### src/rtl/resizer_pkg.sv
// Shared definitions for the AXI-Stream resizer: lane field layout helpers
// and the output skid-buffer state encoding.
package resizer_pkg;

   // Lane layout: {last, keep, data[dw-1:0]} with data at the bottom.
   localparam int LANE_DATA_LSB = 0;

   function automatic int lane_keep_bit(input int dw);
      return LANE_DATA_LSB + dw;
   endfunction

   function automatic int lane_last_bit(input int dw);
      return LANE_DATA_LSB + dw + 1;
   endfunction

   function automatic int lane_w(input int dw);
      return dw + 2;
   endfunction

   function automatic int entry_w(input int dw, input int lanes);
      return lane_w(dw) * lanes;
   endfunction

   typedef enum logic [1:0] {
      SKID_EMPTY = 2'd0,
      SKID_ONE   = 2'd1,
      SKID_TWO   = 2'd2
   } skid_state_t;

endpackage

### src/rtl/resizer_lane_compact.sv
// Packs the kept lanes of one entry toward lane 0 and flags a kept lane
// that follows a last lane within the same entry.
module resizer_lane_compact
   import resizer_pkg::*;
#(
   parameter int M_KEEP_WIDTH = 2,
   parameter int T_DATA_WIDTH = 8
) (
   input  logic [entry_w(T_DATA_WIDTH, M_KEEP_WIDTH)-1:0] entry,
   output logic [M_KEEP_WIDTH*T_DATA_WIDTH-1:0]           tdata,
   output logic [M_KEEP_WIDTH-1:0]                        tkeep,
   output logic                                           tlast,
   output logic                                           is_null,
   output logic                                           order_err
);

   localparam int LANE_W        = lane_w(T_DATA_WIDTH);
   localparam int LANE_KEEP_BIT = lane_keep_bit(T_DATA_WIDTH);
   localparam int LANE_LAST_BIT = lane_last_bit(T_DATA_WIDTH);

   logic [T_DATA_WIDTH-1:0] lane_data [M_KEEP_WIDTH];
   logic [M_KEEP_WIDTH-1:0] lane_keep;
   logic [M_KEEP_WIDTH-1:0] lane_last;

   genvar gi;
   generate
      for (gi = 0; gi < M_KEEP_WIDTH; gi++) begin : g_lane
         assign lane_data[gi] = entry[gi*LANE_W + LANE_DATA_LSB +: T_DATA_WIDTH];
         assign lane_keep[gi] = entry[gi*LANE_W + LANE_KEEP_BIT];
         assign lane_last[gi] = entry[gi*LANE_W + LANE_LAST_BIT];
      end
   endgenerate

   always_comb begin
      int  pos;
      logic seen_last;
      pos       = 0;
      seen_last = 1'b0;
      tdata     = '0;
      tkeep     = '0;
      order_err = 1'b0;
      for (int i = 0; i < M_KEEP_WIDTH; i++) begin
         if (lane_keep[i]) begin
            tdata[pos*T_DATA_WIDTH +: T_DATA_WIDTH] = lane_data[i];
            pos = pos + 1;
            // the lane's own last bit does not make its keep an error
            if (seen_last) order_err = 1'b1;
         end
         if (lane_last[i]) seen_last = 1'b1;
      end
      for (int j = 0; j < M_KEEP_WIDTH; j++) begin
         tkeep[j] = (j < pos);
      end
      is_null = (pos == 0);
   end

   assign tlast = |lane_last;

endmodule

### src/rtl/resizer_m_axis_out.sv
// Resizer output stage: compacts buffer entries and drives the AXI-Stream
// master through a 2-deep skid with registered outputs and ready.
module resizer_m_axis_out
   import resizer_pkg::*;
#(
   parameter int M_KEEP_WIDTH = 2,
   parameter int T_DATA_WIDTH = 8,
   parameter int CNT_W        = 16
) (
   input  logic                                           clk,
   input  logic                                           rst_n,
   input  logic                                           s_entry_valid,
   input  logic [entry_w(T_DATA_WIDTH, M_KEEP_WIDTH)-1:0] s_entry,
   output logic                                           s_entry_ready,
   output logic [M_KEEP_WIDTH*T_DATA_WIDTH-1:0]           m_axis_tdata,
   output logic [M_KEEP_WIDTH-1:0]                        m_axis_tkeep,
   output logic                                           m_axis_tlast,
   output logic                                           m_axis_tvalid,
   input  logic                                           m_axis_tready,
   output logic [CNT_W-1:0]                               pkt_count,
   output logic                                           err_last_order,
   input  logic                                           err_clr
);

   localparam int DW = M_KEEP_WIDTH * T_DATA_WIDTH;

   logic [DW-1:0]           beat_data;
   logic [M_KEEP_WIDTH-1:0] beat_keep;
   logic                    beat_last;
   logic                    beat_null;
   logic                    beat_err;

   resizer_lane_compact #(
      .M_KEEP_WIDTH (M_KEEP_WIDTH),
      .T_DATA_WIDTH (T_DATA_WIDTH)
   ) u_compact (
      .entry     (s_entry),
      .tdata     (beat_data),
      .tkeep     (beat_keep),
      .tlast     (beat_last),
      .is_null   (beat_null),
      .order_err (beat_err)
   );

   skid_state_t             state_reg, state_next;
   logic                    ready_reg;
   logic [DW-1:0]           head_data_reg, spare_data_reg;
   logic [M_KEEP_WIDTH-1:0] head_keep_reg, spare_keep_reg;
   logic                    head_last_reg, spare_last_reg;
   logic [CNT_W-1:0]        pkt_count_reg;
   logic                    err_reg;

   logic accept, push, handshake;
   logic load_head, load_spare, head_from_spare;

   assign accept    = s_entry_valid & ready_reg;
   // an empty entry without last carries nothing downstream
   assign push      = accept & ~(beat_null & ~beat_last);
   assign handshake = m_axis_tvalid & m_axis_tready;

   always_comb begin
      state_next      = state_reg;
      load_head       = 1'b0;
      load_spare      = 1'b0;
      head_from_spare = 1'b0;
      case (state_reg)
         SKID_EMPTY: begin
            if (push) begin
               state_next = SKID_ONE;
               load_head  = 1'b1;
            end
         end
         SKID_ONE: begin
            if (push && handshake) begin
               load_head = 1'b1;
            end else if (push) begin
               state_next = SKID_TWO;
               load_spare = 1'b1;
            end else if (handshake) begin
               state_next = SKID_EMPTY;
            end
         end
         SKID_TWO: begin
            if (handshake) begin
               state_next      = SKID_ONE;
               head_from_spare = 1'b1;
            end
         end
         default: state_next = SKID_EMPTY;
      endcase
   end

   always_ff @(posedge clk or negedge rst_n) begin
      if (!rst_n) begin
         state_reg      <= SKID_EMPTY;
         ready_reg      <= 1'b0;
         head_data_reg  <= '0;
         head_keep_reg  <= '0;
         head_last_reg  <= 1'b0;
         spare_data_reg <= '0;
         spare_keep_reg <= '0;
         spare_last_reg <= 1'b0;
         pkt_count_reg  <= '0;
         err_reg        <= 1'b0;
      end else begin
         state_reg <= state_next;
         ready_reg <= (state_next != SKID_TWO);
         if (load_head) begin
            head_data_reg <= beat_data;
            head_keep_reg <= beat_keep;
            head_last_reg <= beat_last;
         end else if (head_from_spare) begin
            head_data_reg <= spare_data_reg;
            head_keep_reg <= spare_keep_reg;
            head_last_reg <= spare_last_reg;
         end
         if (load_spare) begin
            spare_data_reg <= beat_data;
            spare_keep_reg <= beat_keep;
            spare_last_reg <= beat_last;
         end
         if (handshake && head_last_reg) pkt_count_reg <= pkt_count_reg + 1'b1;
         // a new error outranks a simultaneous clear
         if (accept && beat_err)   err_reg <= 1'b1;
         else if (err_clr)         err_reg <= 1'b0;
      end
   end

   assign s_entry_ready  = ready_reg;
   assign m_axis_tvalid  = (state_reg != SKID_EMPTY);
   assign m_axis_tdata   = head_data_reg;
   assign m_axis_tkeep   = head_keep_reg;
   assign m_axis_tlast   = head_last_reg;
   assign pkt_count      = pkt_count_reg;
   assign err_last_order = err_reg;

endmodule

### config.mk
export PLATFORM = asap7
export DESIGN_NAME = resizer_m_axis_out
export DESIGN_NICKNAME = d
export VERILOG_FILES = /design/src/rtl/resizer_pkg.sv /design/src/rtl/resizer_lane_compact.sv /design/src/rtl/resizer_m_axis_out.sv
export SDC_FILE = /design/constraint.sdc
export NUM_CORES = 1
export LEC_CHECK = 0
export BUFFER_PORTS_ARGS = -buffer_cell BUFx2_ASAP7_75t_R
export CORE_MARGIN = 2
export CORE_UTILIZATION = 25
export CORNER = WC
export CTS_CLUSTER_DIAMETER = 50
export DETAILED_ROUTE_END_ITERATION = 12
export SLEW_MARGIN = 0
export SYNTH_ARGS = -nofsm -noshare
export SYNTH_HDL_FRONTEND = slang
export SYNTH_HIERARCHICAL = 1
export SYNTH_MINIMUM_KEEP_SIZE = 0
export SYNTH_SLANG_ARGS = --single-unit
### constraint.sdc
# times in ps, capacitances in fF
create_clock -name clk -period 410 [get_ports clk]
set_input_delay 41 -clock clk [delete_from_list [all_inputs] [get_ports clk]]
set_output_delay 41 -clock clk [all_outputs]
set_load 0.5 [all_outputs]
==> impl_metrics.ini <==
[synth]
syn_area_um2 = 49.65
ys.flop_type = DFFASRHQNx1
synth.area.top_cells = DFFASRHQNx1, AND4x1, AO21x1
synth-seq-area-share_pct = 44.29
synth.distinct_cells = 28
synth.most_common_cell = INVx1
synth_top_area_share_pct = 44.29
synth-compound-area-share_pct = 14.68
ys_ff_latch = 58
netlist_instances = 354
yosysTopAreaCell = DFFASRHQNx1
synth-xor-area-share_pct = 4.934
synth_comb_area_leader = simple AND/OR/NAND/NOR gates
synth.avg_cell_area_um2 = 0.1402
synthArstFlopShare_pct = 100.0
ys_warn_count = 33
netlist_top_cells_count = INVx1, DFFASRHQNx1, AND4x1
synth_simple_gate_area_share_pct = 23.96
synth_fa_ha_area_share_pct = 0

[outcome]
status = completed

[sta]
slew_violations = 0
tns_ps = 0
fin_skew_ps = 6.297
slew_headroom_pct = 34.49
min_period_ps = 401.1
timing.hold.ws_ps = 11.22
fmax_mhz = 2493
rsz0062_at_grt = false
hold_violations = 0
worstMarginPinSlew_ps = 209.6
fin_ws_ps = 8.919
finalCritPeriodShare_pct = 97.82
setup_viol = 0

[placement]
port_buffers = 62
place_ws_ps = 15.79
place_area_um2 = 58.63
place_hpwl_um = 889.5
globalplace.congestion = 0.5454

[detailed_routing]
wl_m3_um = 528
via_per_inst = 6.135
wl_um = 1161
wl_m4_um = 126
drtAntennaViolNets = 0
vias = 3644
routedWlPerCell_um = 1.955
wl_m2_um = 481
drc = 0
firstDrtPassIters = 4
initialDrtViolationCount = 70

[global_route]
use_m4_pct = 2.428
top_usage_layer = M2
grtUsagem2_pct = 10.28
grt_use_total_pct = 4.395
grt_pass1_vias = 3396
gr-total-overflow = 0
grt_pass1_wl_um = 1816
grt_max_degree = 39
grtUsagem3_pct = 7.883

[job]
max_cap_violations = 0

[floorplanning]
fp-row-count = 51
pin_count = 63
fp.dieH_um = 18.09
die_w_um = 18.09
dieArea_um2 = 327.3
coreArea_um2 = 192.6
start_util_pct = 25.78

[cts]
cts_tree = built
cts-buffers-inserted = 9
clk_path_buf_depth = 2
cts-root-buf = BUFx4
clk_pin_slew_worst_paths_ps = 33
cts_num_sinks = 58
cts_resized = 0
clock_latency_ps = 92
h-tree-depth = 3
cts_setup_buffers = 0
cts_hold_buf = 6

[layout]
n_antenna_cell = 0
layout.nets = 512
stdcell_area_um2 = 60.87
drive_above_1_share_pct = 29.67
syn2layout_area_growth_pct = 22.61

[power_and_ir_drop]
seq_power_share_pct = 41.3
swShare_pct = 35.05
peakVddDrop_mv = 1.712
combPwrFrac_pct = 38.1
total_power_w = 0.0005015
power_density_nw_per_um2 = 8239
leakage_nw = 567.5
internal-power_w = 0.0003252
switchingPower_w = 0.0001758
p_clk_share_pct = 20.6

[setup_path]
crit_fanout = 6
arrival_ps = 467
cp-start-kind = register
crit_required_ps = 476
critPathKind = reg2reg
end_kind = register

[hold_path]
hold_class = in2reg
==> layout by cell type (no fill, tap or decap) <==
master / count
NAND3x1: 1
AND3x4: 6
INVx4: 3
AND4x1: 57
NAND2x1: 16
OAI21x1: 9
BUFx8: 1
NAND2x2: 1
AND2x2: 4
AO32x1: 1
BUFx3: 4
BUFx4: 9
OR3x1: 10
INVx5: 1
NOR2x1: 5
AOI21x1: 21
DFFASRHQNx1: 58
OR5x1: 2
XNOR2x1: 3
AND3x2: 2
BUFx5: 3
BUFx10: 1
AO21x1: 38
OA211x2: 1
OR2x2: 2
BUFx2: 89
TIEHIx1: 58
AO211x2: 1
INVx1: 63
INVx3: 1
OR4x2: 4
XNOR2x2: 12
INVx2: 1
OR4x1: 4
==> stage by stage <==
step	util [%]	std cells
6_report	31.61	594
5_1_grt	31.61	594
4_1_cts	31.57	593
3_5_place_dp	30.44	571
3_3_place_gp	30.44	571
2_1_floorplan	-	411
==> cell families after synthesis <==
kind of cell           count (synthesis)
AO/OA/AOI/OAI                         71
other                                  1
buffers and inverters                 95
flip-flops                            58
XOR/XNOR                              15
AND/OR/NAND/NOR                      114
==> worst paths after layout <==
kind | from | endpoint | slack, ps | cells past startpoint
min reg2reg | spare_last_reg | spare_last_reg | 84 | 1
max in group asynchronous | rst_n | m_axis_tdata[1] | 302 | 4
max | pkt_count[0] | pkt_count[12] | 9 | 5
min in group asynchronous | rst_n | m_axis_tlast | 23 | 4
max reg2reg | pkt_count[0] | pkt_count[12] | 9 | 5
min | s_entry_valid | err_last_order | 11 | 3
==> area by class of cell <==
type / count / area, um^2
Clock inverter: 5 / 0.4374
Clock buffer: 11 / 1.298
Tap cell: 102 / 2.974
Fill cell: 961 / 131.7
Sequential cell: 58 / 21.99
Tie cell: 58 / 2.537
Multi-Input combinational cell: 200 / 21.64
Timing Repair Buffer: 96 / 7.188
Inverter: 64 / 2.814
==> routing by layer <==
metal,up-vias,share of wire [%]
M6,0,0
M1,1405,-
M7,-,0
M2,2012,41
M5,0,2.1
M3,196,45
M4,31,11
==> power groups by stage <==
stage,Clock [W],Combinational [W],Sequential [W]
final,0.000103,0.000191,0.000207
after global routing,0.000109,0.000206,0.000210
after global placement,0,0.000192,0.000209
after CTS,0.000105,0.000195,0.000208
after floorplan,0,0.000127,0.000211
after detailed placement,0,0.000193,0.000210
==> worst max-delay path: stages, from the launching register on <==
cell and delay, ps:
DFFASRHQNx1 98, OR4x1 66, OR5x1 100, BUFx2 51
NOR2x1 21, XNOR2x2 37
(Power assumes the default switching activity.)
